**src/rtl/count_stream_monitor_pkg.sv**
```systemverilog
// Shared types for the count stream monitor: FSM states, step classes and mode codes.
// Optional build macro COUNT_STREAM_MONITOR_TURN_CNT_EN is handled in the top module.
package count_mon_pkg;

  typedef enum logic [1:0] {
    StEmpty,
    StFirst,
    StAcq,
    StTrack
  } state_e;

  typedef enum logic [1:0] {
    StepUp,
    StepDown,
    StepHold,
    StepBad
  } step_e;

  localparam logic [1:0] ModeUnknown = 2'd0;
  localparam logic [1:0] ModeBounce  = 2'd1;
  localparam logic [1:0] ModeSweep   = 2'd2;

  // A wrap or a reversal away from the endpoints can only come from a free-running sweep.
  function automatic logic [1:0] next_mode(input logic [1:0] cur,
                                           input logic       wrap,
                                           input logic       rev,
                                           input logic       endpoint_rev);
    if (wrap || (rev && !endpoint_rev)) return ModeSweep;
    if (endpoint_rev && (cur == ModeUnknown)) return ModeBounce;
    return cur;
  endfunction

endpackage

```
**src/rtl/count_stream_monitor_if.sv**
```systemverilog
// Sample stream from the counter under observation into the monitor.
interface count_stream_monitor_if #(
  parameter int unsigned WIDTH = 4
) ();

  logic             sample_valid;
  logic [WIDTH-1:0] sample;

  modport master (
    output sample_valid,
    output sample
  );

  modport slave (
    input sample_valid,
    input sample
  );

endinterface

```
**src/rtl/count_step_classifier.sv**
```systemverilog
// Combinational classification of one observed step relative to the previous sample.
module count_step_classifier
  import count_mon_pkg::*;
#(
  parameter int unsigned WIDTH = 4
) (
  input  logic [WIDTH-1:0] prev_i,
  input  logic [WIDTH-1:0] sample_i,
  input  logic             dir_i,
  output step_e            step_o,
  output logic             is_reversal_o,
  output logic             is_endpoint_rev_o,
  output logic             is_wrap_o
);

  localparam logic [WIDTH-1:0] Max = '1;

  logic [WIDTH-1:0] delta;
  logic             up;
  logic             down;

  // Modular difference makes the 15->0 / 0->15 wrap a normal single step.
  always_comb begin
    delta = sample_i - prev_i;
    if (delta == WIDTH'(1)) begin
      step_o = StepUp;
    end else if (delta == Max) begin
      step_o = StepDown;
    end else if (delta == '0) begin
      step_o = StepHold;
    end else begin
      step_o = StepBad;
    end
  end

  assign up   = (step_o == StepUp);
  assign down = (step_o == StepDown);

  assign is_reversal_o     = (up && dir_i) || (down && !dir_i);
  assign is_endpoint_rev_o = ((prev_i == Max) && down && !dir_i) ||
                             ((prev_i == '0) && up && dir_i);
  assign is_wrap_o         = ((prev_i == Max) && up) || ((prev_i == '0) && down);

endmodule

```
**src/rtl/count_stream_monitor.sv**
```systemverilog
// Receiver-side monitor for the up/down counter stream: lock, direction, mode and step errors.
// Build macro COUNT_STREAM_MONITOR_TURN_CNT_EN adds a saturating turn_count output.
module count_stream_monitor
  import count_mon_pkg::*;
#(
  parameter int unsigned WIDTH      = 4,
  parameter int unsigned LOCK_STEPS = 2,
  parameter int unsigned ERR_CNT_W  = 8
) (
  input  logic                 clk,
  input  logic                 Reset,
  count_stream_monitor_if.slave in_if,
  output logic                 locked,
  output logic                 dir,
  output logic [1:0]           mode,
  output logic                 turn,
  output logic                 step_err,
  output logic [ERR_CNT_W-1:0] err_count
`ifdef COUNT_STREAM_MONITOR_TURN_CNT_EN
  ,
  output logic [7:0]           turn_count
`endif
);

  localparam int unsigned GoodW = $clog2(LOCK_STEPS + 1);

  state_e               state_q, state_d;
  logic [WIDTH-1:0]     prev_q, prev_d;
  logic [GoodW-1:0]     good_q, good_d;
  logic                 locked_q, locked_d;
  logic                 dir_q, dir_d;
  logic [1:0]           mode_q, mode_d;
  logic                 turn_q, turn_d;
  logic                 step_err_q, step_err_d;
  logic [ERR_CNT_W-1:0] err_q, err_d;

  step_e step;
  logic  is_rev;
  logic  is_ep_rev;
  logic  is_wrap;
  logic  legal;
  logic  bad;
  logic  acq_done;

  count_step_classifier #(
    .WIDTH (WIDTH)
  ) u_classifier (
    .prev_i            (prev_q),
    .sample_i          (in_if.sample),
    .dir_i             (dir_q),
    .step_o            (step),
    .is_reversal_o     (is_rev),
    .is_endpoint_rev_o (is_ep_rev),
    .is_wrap_o         (is_wrap)
  );

  assign legal    = (step == StepUp) || (step == StepDown);
  assign bad      = (step == StepBad);
  assign acq_done = ((good_q + GoodW'(1)) == GoodW'(LOCK_STEPS));

  always_ff @(posedge clk) begin : state_reg
    if (Reset) begin
      state_q <= StEmpty;
    end else begin
      state_q <= state_d;
    end
  end

  always_comb begin : next_state
    state_d = state_q;
    if (in_if.sample_valid) begin
      unique case (state_q)
        StEmpty: state_d = StFirst;
        StFirst: begin
          if (legal) state_d = (LOCK_STEPS == 1) ? StTrack : StAcq;
        end
        StAcq: begin
          if (legal && acq_done) begin
            state_d = StTrack;
          end else if (bad) begin
            state_d = StFirst;
          end
        end
        StTrack: begin
          if (bad) state_d = StFirst;
        end
      endcase
    end
  end

  always_comb begin : outputs
    prev_d     = prev_q;
    good_d     = good_q;
    dir_d      = dir_q;
    mode_d     = mode_q;
    turn_d     = 1'b0;
    step_err_d = 1'b0;
    err_d      = err_q;
    if (in_if.sample_valid) begin
      prev_d = in_if.sample;
      unique case (state_q)
        StEmpty: ;
        StFirst: begin
          if (legal) begin
            dir_d  = (step == StepDown);
            good_d = GoodW'(1);
          end
        end
        StAcq: begin
          if (legal) begin
            dir_d  = (step == StepDown);
            good_d = good_q + GoodW'(1);
            mode_d = next_mode(mode_q, is_wrap, is_rev, is_ep_rev);
          end else if (bad) begin
            good_d = '0;
            mode_d = ModeUnknown;
          end
        end
        StTrack: begin
          if (legal) begin
            dir_d  = (step == StepDown);
            mode_d = next_mode(mode_q, is_wrap, is_rev, is_ep_rev);
            turn_d = is_rev;
          end else if (bad) begin
            step_err_d = 1'b1;
            err_d      = (err_q == '1) ? err_q : err_q + ERR_CNT_W'(1);
            good_d     = '0;
            mode_d     = ModeUnknown;
          end
        end
      endcase
    end
    locked_d = (state_d == StTrack);
  end

  always_ff @(posedge clk) begin : data_reg
    if (Reset) begin
      prev_q     <= '0;
      good_q     <= '0;
      locked_q   <= 1'b0;
      dir_q      <= 1'b0;
      mode_q     <= ModeUnknown;
      turn_q     <= 1'b0;
      step_err_q <= 1'b0;
      err_q      <= '0;
    end else begin
      prev_q     <= prev_d;
      good_q     <= good_d;
      locked_q   <= locked_d;
      dir_q      <= dir_d;
      mode_q     <= mode_d;
      turn_q     <= turn_d;
      step_err_q <= step_err_d;
      err_q      <= err_d;
    end
  end

  assign locked    = locked_q;
  assign dir       = dir_q;
  assign mode      = mode_q;
  assign turn      = turn_q;
  assign step_err  = step_err_q;
  assign err_count = err_q;

`ifdef COUNT_STREAM_MONITOR_TURN_CNT_EN
  logic [7:0] turn_cnt_q, turn_cnt_d;

  always_comb begin
    turn_cnt_d = turn_cnt_q;
    if (turn_d && (turn_cnt_q != 8'hff)) turn_cnt_d = turn_cnt_q + 8'd1;
  end

  always_ff @(posedge clk) begin
    if (Reset) begin
      turn_cnt_q <= '0;
    end else begin
      turn_cnt_q <= turn_cnt_d;
    end
  end

  assign turn_count = turn_cnt_q;
`endif

endmodule

```
**src/flat_wrapper.sv**
```systemverilog
// flat-port wrapper written by rule: the top's interface ports become plain ports
module count_stream_monitor_flat import count_mon_pkg::*;
#(
  parameter int unsigned WIDTH      = 4,
  parameter int unsigned LOCK_STEPS = 2,
  parameter int unsigned ERR_CNT_W  = 8
)
  (clk, Reset, locked, dir, mode, turn, step_err, err_count, in_if_sample_valid, in_if_sample);
  count_stream_monitor_if #(.WIDTH(WIDTH)) in_if_i ();
  input  logic clk;
  input  logic Reset;
  output logic locked;
  output logic dir;
  output logic [1:0] mode;
  output logic turn;
  output logic step_err;
  output logic [ERR_CNT_W-1:0] err_count;
  input wire logic [$bits(in_if_i.sample_valid)-1:0] in_if_sample_valid;
  input wire logic [$bits(in_if_i.sample)-1:0] in_if_sample;
  assign in_if_i.sample_valid = in_if_sample_valid;
  assign in_if_i.sample = in_if_sample;
  count_stream_monitor #(.WIDTH(WIDTH), .LOCK_STEPS(LOCK_STEPS), .ERR_CNT_W(ERR_CNT_W)) u_core (.clk(clk), .Reset(Reset), .in_if(in_if_i), .locked(locked), .dir(dir), .mode(mode), .turn(turn), .step_err(step_err), .err_count(err_count));
endmodule
```
**config.mk**
```make
export PLATFORM = asap7
export DESIGN_NAME = count_stream_monitor_flat
export DESIGN_NICKNAME = d
export VERILOG_FILES = /design/src/rtl/count_stream_monitor_pkg.sv /design/src/rtl/count_stream_monitor_if.sv /design/src/rtl/count_step_classifier.sv /design/src/rtl/count_stream_monitor.sv /design/src/flat_wrapper.sv
export SDC_FILE = /design/constraint.sdc
export NUM_CORES = 1
export LEC_CHECK = 0
export BUFFER_PORTS_ARGS = -buffer_cell BUFx2_ASAP7_75t_R
export CAP_MARGIN = 20
export CORE_MARGIN = 1
export CORE_UTILIZATION = 60
export CORNER = BC
export DETAILED_ROUTE_END_ITERATION = 8
export GPL_TIMING_DRIVEN = 1
export MAX_ROUTING_LAYER = M5
export PLACE_DENSITY = 0.83
export SYNTH_ARGS = -nofsm -noshare
export SYNTH_HDL_FRONTEND = slang
export SYNTH_SLANG_ARGS = --single-unit
```
**constraint.sdc**
```tcl
# times in ps, capacitances in fF
create_clock -name clk -period 440 [get_ports clk]
set_input_delay 0 -clock clk [delete_from_list [all_inputs] [get_ports clk]]
set_output_delay 0 -clock clk [all_outputs]
set_load 1 [all_outputs]
```
==> results of run 1 <==
==> registers in the layout (all words and copies together) (netlist names) <==
register          flops
u_core.err_count      8
u_core.state_q        2
u_core.locked         1
u_core.turn           1
u_core.dir            1
u_core.mode           2
u_core.prev_q         4
u_core.step_err       1
u_core.good_q         2
==> stage by stage <==
step                  util  hold WS, ps  cell area [um2]
floorplan                -        2.758            20.38
global placement    0.6747        14.68            22.10
detailed placement  0.6747        14.60            22.10
CTS                 0.7116        1.079            23.31
global route        0.7116       0.7900            23.31
finish              0.7116        1.819            23.31
==> per-layer routing <==
layer  vias to the layer above  GRT usage  part of all wire
M1                         625          -                 -
M3                          71     0.1595              0.50
M7                           -          -                 0
M4                          13    0.02014             0.082
M2                         824     0.1649              0.37
M6                           0          -                 0
M5                           0    0.02810             0.037
==> layout make-up <==
class,count,area [um2]
Multi-Input combinational cell,109,12.04
Fill cell,180,9.448
Sequential cell,22,6.415
Timing Repair Buffer,32,2.333
Tap cell,42,1.225
Inverter,22,0.9623
Clock buffer,4,0.3353
==> power by group through the flow <==
stage	clock network, mW	logic, mW	registers (mW)
4_1_cts	0.0393	0.0386	0.0799
3_5_place_dp	0	0.0364	0.0828
3_3_place_gp	0	0.0359	0.0828
6_report	0.0384	0.0388	0.0799
2_1_floorplan	0	0.0357	0.0814
5_1_grt	0.0415	0.0403	0.0801
==> cells in the final DEF, fill, tap and decap left out, types with 2 or more instances in the layout <==
| cell | n |
|---|---|
| AND3x1 | 4 |
| OR4x1 | 5 |
| AO21x1 | 4 |
| NOR2x1 | 4 |
| OR2x2 | 6 |
| OR5x1 | 2 |
| OR3x1 | 9 |
| INVx1 | 22 |
| AOI21x1 | 4 |
| NAND2x1 | 12 |
| OAI21x1 | 8 |
| AOI211x1 | 2 |
| DFFHQNx1 | 22 |
| BUFx2 | 35 |
| AND2x2 | 3 |
| AND4x1 | 3 |
| XNOR2x2 | 4 |
| OA21x2 | 10 |
| AOI22x1 | 2 |
| OA211x2 | 15 |
==> cell families (layout without fill, tap and decap cells) <==
| logic type | count (synthesis) | in the layout | synth area share |
|---|---|---|---|
| simple gates | 53 | 53 | 0.2461 |
| compound gates | 50 | 50 | 0.2954 |
| buf+inv | 31 | 58 | 0.09442 |
| flops | 22 | 22 | 0.3147 |
| xor+xnor | 5 | 5 | 0.03934 |
| fa+ha+maj | 1 | 1 | 0.01001 |
==> worst paths after layout <==
path / startpoint / end / cells after the start
setup / recovery: u_core.prev_q[0] / u_core.err_count[7] / 8
setup reg to reg: u_core.prev_q[0] / u_core.err_count[7] / 8
hold / removal: in_if_sample[0] / u_core.prev_q[0] / 3
hold reg to reg: u_core.mode[1] / u_core.mode[1] / 3
==> critical path: stages, from the launching register on <==
cell,delay [ps]
DFFHQNx1,58
OR2x2,27
FAx1,68
NAND2x1,32
NOR2x1,23
OR3x1,41
OR3x1,27
AOI21x1,9
BUFx2,14
==> results.json, run 1 <==
{
  "grt_usage": 0.09986,
  "io_buffers": 20,
  "ys_async_sr_fraction": 0,
  "p_int_mw": 0.1092,
  "detail-route-antenna-nets": 0,
  "area_growth_pct": 14.38,
  "grt_max_degree": 18,
  "grt_pass1_wl_um": 593,
  "via_per_inst": 6.636,
  "vias": 1533,
  "syn_inst": 162,
  "core_um2": 32.76,
  "worst_hold_path_type": "in2reg",
  "leakage_nw": 14.48,
  "gp_congestion": 0.5369,
  "rows": 21,
  "start_util": 0.6222,
  "cts_max_level": 1,
  "ys_warn_count": 1,
  "setup_violations": 0,
  "cts_hold_buf": 12,
  "ys_seq_elements": 22,
  "synth_nets": 170,
  "clk_pin_slew_ps": 27,
  "netlist_top_cells_count": "DFFHQNx1 (22), INVx1 (22), OA211x2 (15)",
  "dp_slack_ps": 132.3,
  "cts-resized-gates": 0,
  "first_pass_iters": 2,
  "switching_power_mw": 0.04792,
  "m3_length_um": 178,
  "drv_slew": 0,
  "worst-setup-path-type": "reg2reg",
  "fin_tns_setup_ps": 0,
  "worstMarginPinSlew_ps": 84.90,
  "drc": 0,
  "dp_hpwl_um": 269.3,
  "finalPower_mw": 0.1571,
  "drive_gt1_frac": 0.4233,
  "rrSetupSlack_ps": 133,
  "seqPwrFrac": 0.508,
  "vdd_ir_drop_max_mv": 4.386,
  "clock_latency_ps": 36,
  "power_density_nw_per_um2": 6739,
  "outcome": "finished clean",
  "rsz0062_at_grt": "no",
  "p_comb_frac": 0.247,
  "cts-root-buf": "BUFx2",
  "finalCritPeriodShare": 0.6988,
  "fmax_ghz": 3.252,
  "synth_top_area_frac": 0.3147,
  "dieArea_um2": 61.28,
  "final_nets": 198,
  "ys_types": 34,
  "pin_count": 21,
  "overflow": 0,
  "arrival_ps": 337,
  "clock_power_share": 0.245,
  "cp_max_fo": 8,
  "stdcell_count": 231,
  "routed_wl_um": 353,
  "diodes": 0,
  "end_kind": "flop",
  "final_hold_viol_count": 0,
  "ctsLongestPathBuffers": 2,
  "ys_top_cells_by_area": "DFFHQNx1 (31%), OA211x2 (8.6%), NAND2x1 (5.2%)",
  "die_w_um": 7.828,
  "clock_sinks": 22,
  "avgSynthCellArea_um2": 0.1258,
  "dp.cells": 215,
  "cts_made_buffers": 3,
  "relSlewSlack": 0.7347,
  "tritoncts": "done",
  "wl_m2_um": 131,
  "startpoint_type": "flop",
  "yosysSeqAreaShare": 0.3147,
  "synth_ff_type": "DFFHQNx1",
  "synth_area_um2": 20.38,
  "final.setup.worst_slack_ps": 132.5,
  "cts_post_setup_buffers_inserted": 0,
  "min_period_ps": 307.5,
  "die_h_um": 7.828,
  "finClkSkew_ps": 3.134,
  "wl_per_cell_um": 1.528,
  "yosys.area.top_type": "DFFHQNx1",
  "worstPathRequired_ps": 469,
  "drt_iter0_markers": 24,
  "swShare": 0.3050,
  "wl_m4_um": 29,
  "grt_pass1_vias": 1394,
  "cap_violations": 0
}
No activity file was read; power rests on OpenSTA's default activity.
==> inputs of run 2 (changes only) <==
--- a/config.mk
+++ b/config.mk
@@ -5,15 +5,16 @@
 export SDC_FILE = /design/constraint.sdc
 export NUM_CORES = 1
 export LEC_CHECK = 0
+export ABC_AREA = 1
 export BUFFER_PORTS_ARGS = -buffer_cell BUFx2_ASAP7_75t_R
 export CAP_MARGIN = 20
 export CORE_MARGIN = 1
-export CORE_UTILIZATION = 60
+export CORE_UTILIZATION = 58
 export CORNER = BC
 export DETAILED_ROUTE_END_ITERATION = 8
 export GPL_TIMING_DRIVEN = 1
 export MAX_ROUTING_LAYER = M5
-export PLACE_DENSITY = 0.83
+export PLACE_DENSITY = 0.8
 export SYNTH_ARGS = -nofsm -noshare
 export SYNTH_HDL_FRONTEND = slang
 export SYNTH_SLANG_ARGS = --single-unit
==> constraint.sdc (replaced) <==
# times in ps, capacitances in fF
create_clock -name clk -period 310 [get_ports clk]
set_input_delay 0 -clock clk [delete_from_list [all_inputs] [get_ports clk]]
set_output_delay 0 -clock clk [all_outputs]
set_load 1 [all_outputs]
==> results.json, run 2 <==
{
  "drc": 0,
  "min_period_ps": 294.0,
  "fillCellCount": 221,
  "ys_top_cells_by_area": "DFFHQNx1 (27%), NOR2x1 (7.1%), INVx1 (6.5%)",
  "worst_hold_path_type": "in2reg",
  "die_w_um": 8.371,
  "worstPathRequired_ps": 339,
  "diodes": 0,
  "ctsLongestPathBuffers": 2,
  "rsz0062_at_grt": "no",
  "clock_latency_ps": 37,
  "rows": 23,
  "routed_wl_um": 382,
  "worst-setup-path-type": "reg2reg",
  "first_pass_iters": 2,
  "cts_post_setup_buffers_inserted": 0,
  "start_util": 0.6002,
  "gp_congestion": 0.5330,
  "cts-root-buf": "BUFx2",
  "layout_commonest_cell": "BUFx2",
  "clk_pin_slew_ps": 31,
  "ys_types": 27,
  "startpoint_type": "flop",
  "drv_slew": 0,
  "yosys.area.top_type": "DFFHQNx1",
  "worstMarginPinSlew_ps": 88.84,
  "cts_max_level": 1,
  "synth_ff_type": "DFFHQNx1",
  "tritoncts": "done",
  "pin_count": 21,
  "outcome": "finished clean",
  "synth_top_area_frac": 0.2724,
  "synth.most_common_cell": "INVx1",
  "wl_per_cell_um": 1.374,
  "synth_nets": 205,
  "cts_made_buffers": 3,
  "leakage_nw": 17.49,
  "area_growth_pct": 15.73,
  "arrival_ps": 323,
  "cts-resized-gates": 0,
  "netlist_top_cells_count": "INVx1 (35), DFFHQNx1 (22), NOR2x1 (19)",
  "detail-route-antenna-nets": 0,
  "ys_seq_elements": 22,
  "syn_inst": 197,
  "synth_area_um2": 23.55,
  "end_kind": "flop",
  "ys_warn_count": 1,
  "final_hold_viol_count": 0,
  "cap_violations": 0,
  "grt_max_degree": 15,
  "fin_tns_setup_ps": 0,
  "dp.cells": 259,
  "finalCritPeriodShare": 0.9485,
  "drive_gt1_frac": 0.3750,
  "vias": 1637,
  "yosysSeqAreaShare": 0.2724,
  "die_h_um": 8.371,
  "dpl-instance-area_um2": 25.86,
  "dieArea_um2": 70.07,
  "cp_max_fo": 6,
  "finClkSkew_ps": 3.519,
  "final_nets": 241,
  "grt_usage": 0.09694,
  "mostFrequentLayoutCells": "BUFx2 (38), INVx1 (35), DFFHQNx1 (22)",
  "finalPower_mw": 0.2427,
  "io_buffers": 20,
  "design_area_um2": 27.25,
  "whs_ps": 7.848,
  "power_density_nw_per_um2": 8908,
  "vdd_ir_drop_max_mv": 3.203,
  "via_per_inst": 5.888,
  "ys_async_sr_fraction": 0,
  "relSlewSlack": 0.7224,
  "largest_register_ff_count": 8,
  "dp_hpwl_um": 312.2,
  "clock_sinks": 22,
  "grt_pass1_vias": 1587,
  "setup_violations": 0,
  "overflow": 0,
  "stdcell_count": 278,
  "fmax_ghz": 3.401,
  "core_um2": 39.23,
  "drt_iter0_markers": 41,
  "grt_pass1_wl_um": 662,
  "avgSynthCellArea_um2": 0.1195
}
run 2: path summary, 6_finish.rpt:
path                  startpoint                  end  slack, ps  cells past startpoint
min reg2reg  u_core.err_count[6]  u_core.err_count[6]         38                      1
max reg2reg     u_core.prev_q[0]     u_core.good_q[0]         16                     11
min                        Reset  u_core.err_count[2]          8                      5
max             u_core.prev_q[0]     u_core.good_q[0]         16                     11
run 2: logic make-up after synthesis:
logic type	after synthesis	synth area share
simple gates	77	0.3579
compound gates	48	0.2235
buf+inv	44	0.1022
flops	22	0.2724
xor+xnor	5	0.03529
fa+ha+maj	1	0.008669
run 2: final cells by class:
| class | instances | area, um2 | area share |
|---|---|---|---|
| Inverter | 38 | 1.750 | 0.06421 |
| Timing Repair Buffer | 37 | 2.726 | 0.1001 |
| Multi-Input combinational cell | 131 | 14.73 | 0.5404 |
| Clock buffer | 3 | 0.2187 | 0.008026 |
| Sequential cell | 22 | 6.415 | 0.2354 |
| Tap cell | 46 | 1.341 | 0.04922 |
| Clock inverter | 1 | 0.07290 | 0.002675 |
run 2: stage by stage:
stage          utilization  setup slack [ps]
2_1_floorplan            -             21.82
4_1_cts             0.6945             18.12
6_report            0.6945             15.95
3_3_place_gp        0.6592             25.44
5_1_grt             0.6945             5.752
3_5_place_dp        0.6592             18.54
run 2: power breakdown:
part | leakage [nW] | switching, mW | internal [mW]
combinational | 13.7 | 0.0464 | 0.0306
clock | 0.179 | 0.0369 | 0.0152
sequential | 3.60 | 0.00379 | 0.110
total | 17.5 | 0.0871 | 0.156
run 2: what timing repair did:
| action | 4_1_cts | 5_1_grt |
|---|---|---|
| setup endpoints to repair | 0 | 0 |
| hold endpoints to repair | 13 | 0 |
| hold buffers | 15 | 0 |
run 2: worst max-delay path: stages, from the launching register on:
cell      delay (ps)
DFFHQNx1          46
NOR2x1            13
INVx1             11
FAx1              60
NAND3x1           29
AOI21x1           22
NAND2x2           19
NAND2x2           16
AND2x4            20
OAI21x1           14
AO21x1            18
AND2x4            13
run 2: routing by layer:
layer / routed length [um] / GRT usage / up-vias
M7: 0 / - / -
M2: 151 / 0.1638 / 869
M4: 30 / 0.02238 / 13
M5: 10 / 0.01525 / 0
M6: 0 / - / 0
M1: - / - / 681
M3: 191 / 0.1570 / 74
==> inputs of run 3 (changes only) <==
==> constraint.sdc (replaced) <==
# times in ps, capacitances in fF
create_clock -name clk -period 295 [get_ports clk]
set_input_delay 0 -clock clk [delete_from_list [all_inputs] [get_ports clk]]
set_output_delay 0 -clock clk [all_outputs]
set_load 10 [all_outputs]
==> results.json, run 3 (synthesis results as in run 2) <==
{
  "ctsLongestPathBuffers": 2,
  "largest_register_ff_count": 8,
  "detail-route-antenna-nets": 0,
  "worstMarginPinSlew_ps": 89.86,
  "setup_violations": 0,
  "fillCellCount": 215,
  "dp_hpwl_um": 301,
  "vdd_ir_drop_max_mv": 3.382,
  "grt_usage": 0.09338,
  "core_um2": 39.23,
  "relSlewSlack": 0.7192,
  "clock_latency_ps": 37,
  "die_w_um": 8.371,
  "whs_ps": 7.057,
  "cp_max_fo": 6,
  "drv_slew": 0,
  "cap_violations": 0,
  "worstPathRequired_ps": 327,
  "leakage_nw": 17.52,
  "power_density_nw_per_um2": 9447,
  "finClkSkew_ps": 3.074,
  "routed_wl_um": 371,
  "drt_iter0_markers": 16,
  "area_growth_pct": 15.79,
  "diodes": 0,
  "fmax_ghz": 3.697,
  "overflow": 0,
  "startpoint_type": "flop",
  "worst-setup-path-type": "reg2reg",
  "min_period_ps": 270.5,
  "end_kind": "flop",
  "gp_congestion": 0.5336,
  "layout_commonest_cell": "BUFx2",
  "drive_gt1_frac": 0.3750,
  "cts-root-buf": "BUFx2",
  "cts_max_level": 1,
  "worst_hold_path_type": "in2reg",
  "final_nets": 241,
  "cts-resized-gates": 0,
  "via_per_inst": 5.842,
  "drc": 0,
  "tritoncts": "done",
  "mostFrequentLayoutCells": "BUFx2 (37), INVx1 (35), DFFHQNx1 (22)",
  "arrival_ps": 302,
  "outcome": "finished clean",
  "pin_count": 21,
  "grt_max_degree": 15,
  "cts_made_buffers": 3,
  "clock_sinks": 22,
  "first_pass_iters": 4,
  "rsz0062_at_grt": "no",
  "wl_per_cell_um": 1.335,
  "final_hold_viol_count": 0,
  "clk_pin_slew_ps": 30,
  "vias": 1624,
  "rows": 23,
  "grt_pass1_vias": 1600,
  "io_buffers": 20,
  "dieArea_um2": 70.07,
  "finalCritPeriodShare": 0.9169,
  "fin_tns_setup_ps": 0,
  "start_util": 0.6002,
  "grt_pass1_wl_um": 654,
  "die_h_um": 8.371
}
==> run 3: cell types whose count changed in the layout (fill, tap and decap cells not counted) <==
cell and delta:
BUFx2 -1, BUFx3 +1
==> run 3: path summary, 6_finish.rpt <==
kind	startpoint	endpoint	slack (ps)	cells after the start
worst max-delay path	u_core.prev_q[0]	u_core.good_q[0]	25	12
worst min register to register	u_core.err_count[6]	u_core.err_count[6]	38	1
worst max register to register	u_core.prev_q[0]	u_core.good_q[0]	25	12
worst min-delay path	Reset	u_core.err_count[2]	7	5
==> run 3: layer usage <==
metal | track usage | wire (um) | part of all wire
M6 | - | 0 | 0
M2 | 0.1652 | 149 | 0.40
M7 | - | 0 | 0
M5 | 0.01715 | 10 | 0.027
M4 | 0.02117 | 30 | 0.081
M3 | 0.1435 | 181 | 0.49
==> run 3: repair_timing <==
action | CTS | global route
setup buffers | 0 | 1
hold buffers | 14 | 0
hold endpoints to repair | 13 | 0
setup endpoints to repair | 0 | 3
==> run 3: per-stage QoR <==
step	cells	power [mW]	utilization	cell area, um2	worst slack [ps]
finish	278	0.2576	0.6949	27.26	24.52
floorplan	197	0.1955	-	23.55	6.816
CTS	277	0.2563	0.6927	27.18	7.456
global placement	259	0.2011	0.6592	25.86	10.30
detailed placement	259	0.2025	0.6592	25.86	4.454
global route	278	0.2643	0.6949	27.26	12.37
==> run 3: area by class of cell <==
type / instances / area (um2) / share of cell area
flip-flops and latches: 22 / 6.415 / 0.2353
clock inverters: 1 / 0.07290 / 0.002674
multi-input cells: 131 / 14.73 / 0.5401
well taps: 46 / 1.341 / 0.04920
inverters: 38 / 1.750 / 0.06417
repair buffers: 37 / 2.741 / 0.1005
clock buffers: 3 / 0.2187 / 0.008021
==> run 3: worst max-delay path: stages (launching register included) <==
cell and delay [ps]:
DFFHQNx1 44, NOR2x1 13, INVx1 11, FAx1 43, BUFx3 20, NAND3x1 14
AOI21x1 19, NAND2x2 19, NAND2x2 16, AND2x4 20, OAI21x1 14, AO21x1 19
AND2x4 13
==> run 3: report_power, final <==
group	internal, mW	switching (mW)
Clock	0.0159	0.0381
Sequential	0.115	0.00399
Combinational	0.0330	0.0512
Total	0.164	0.0933
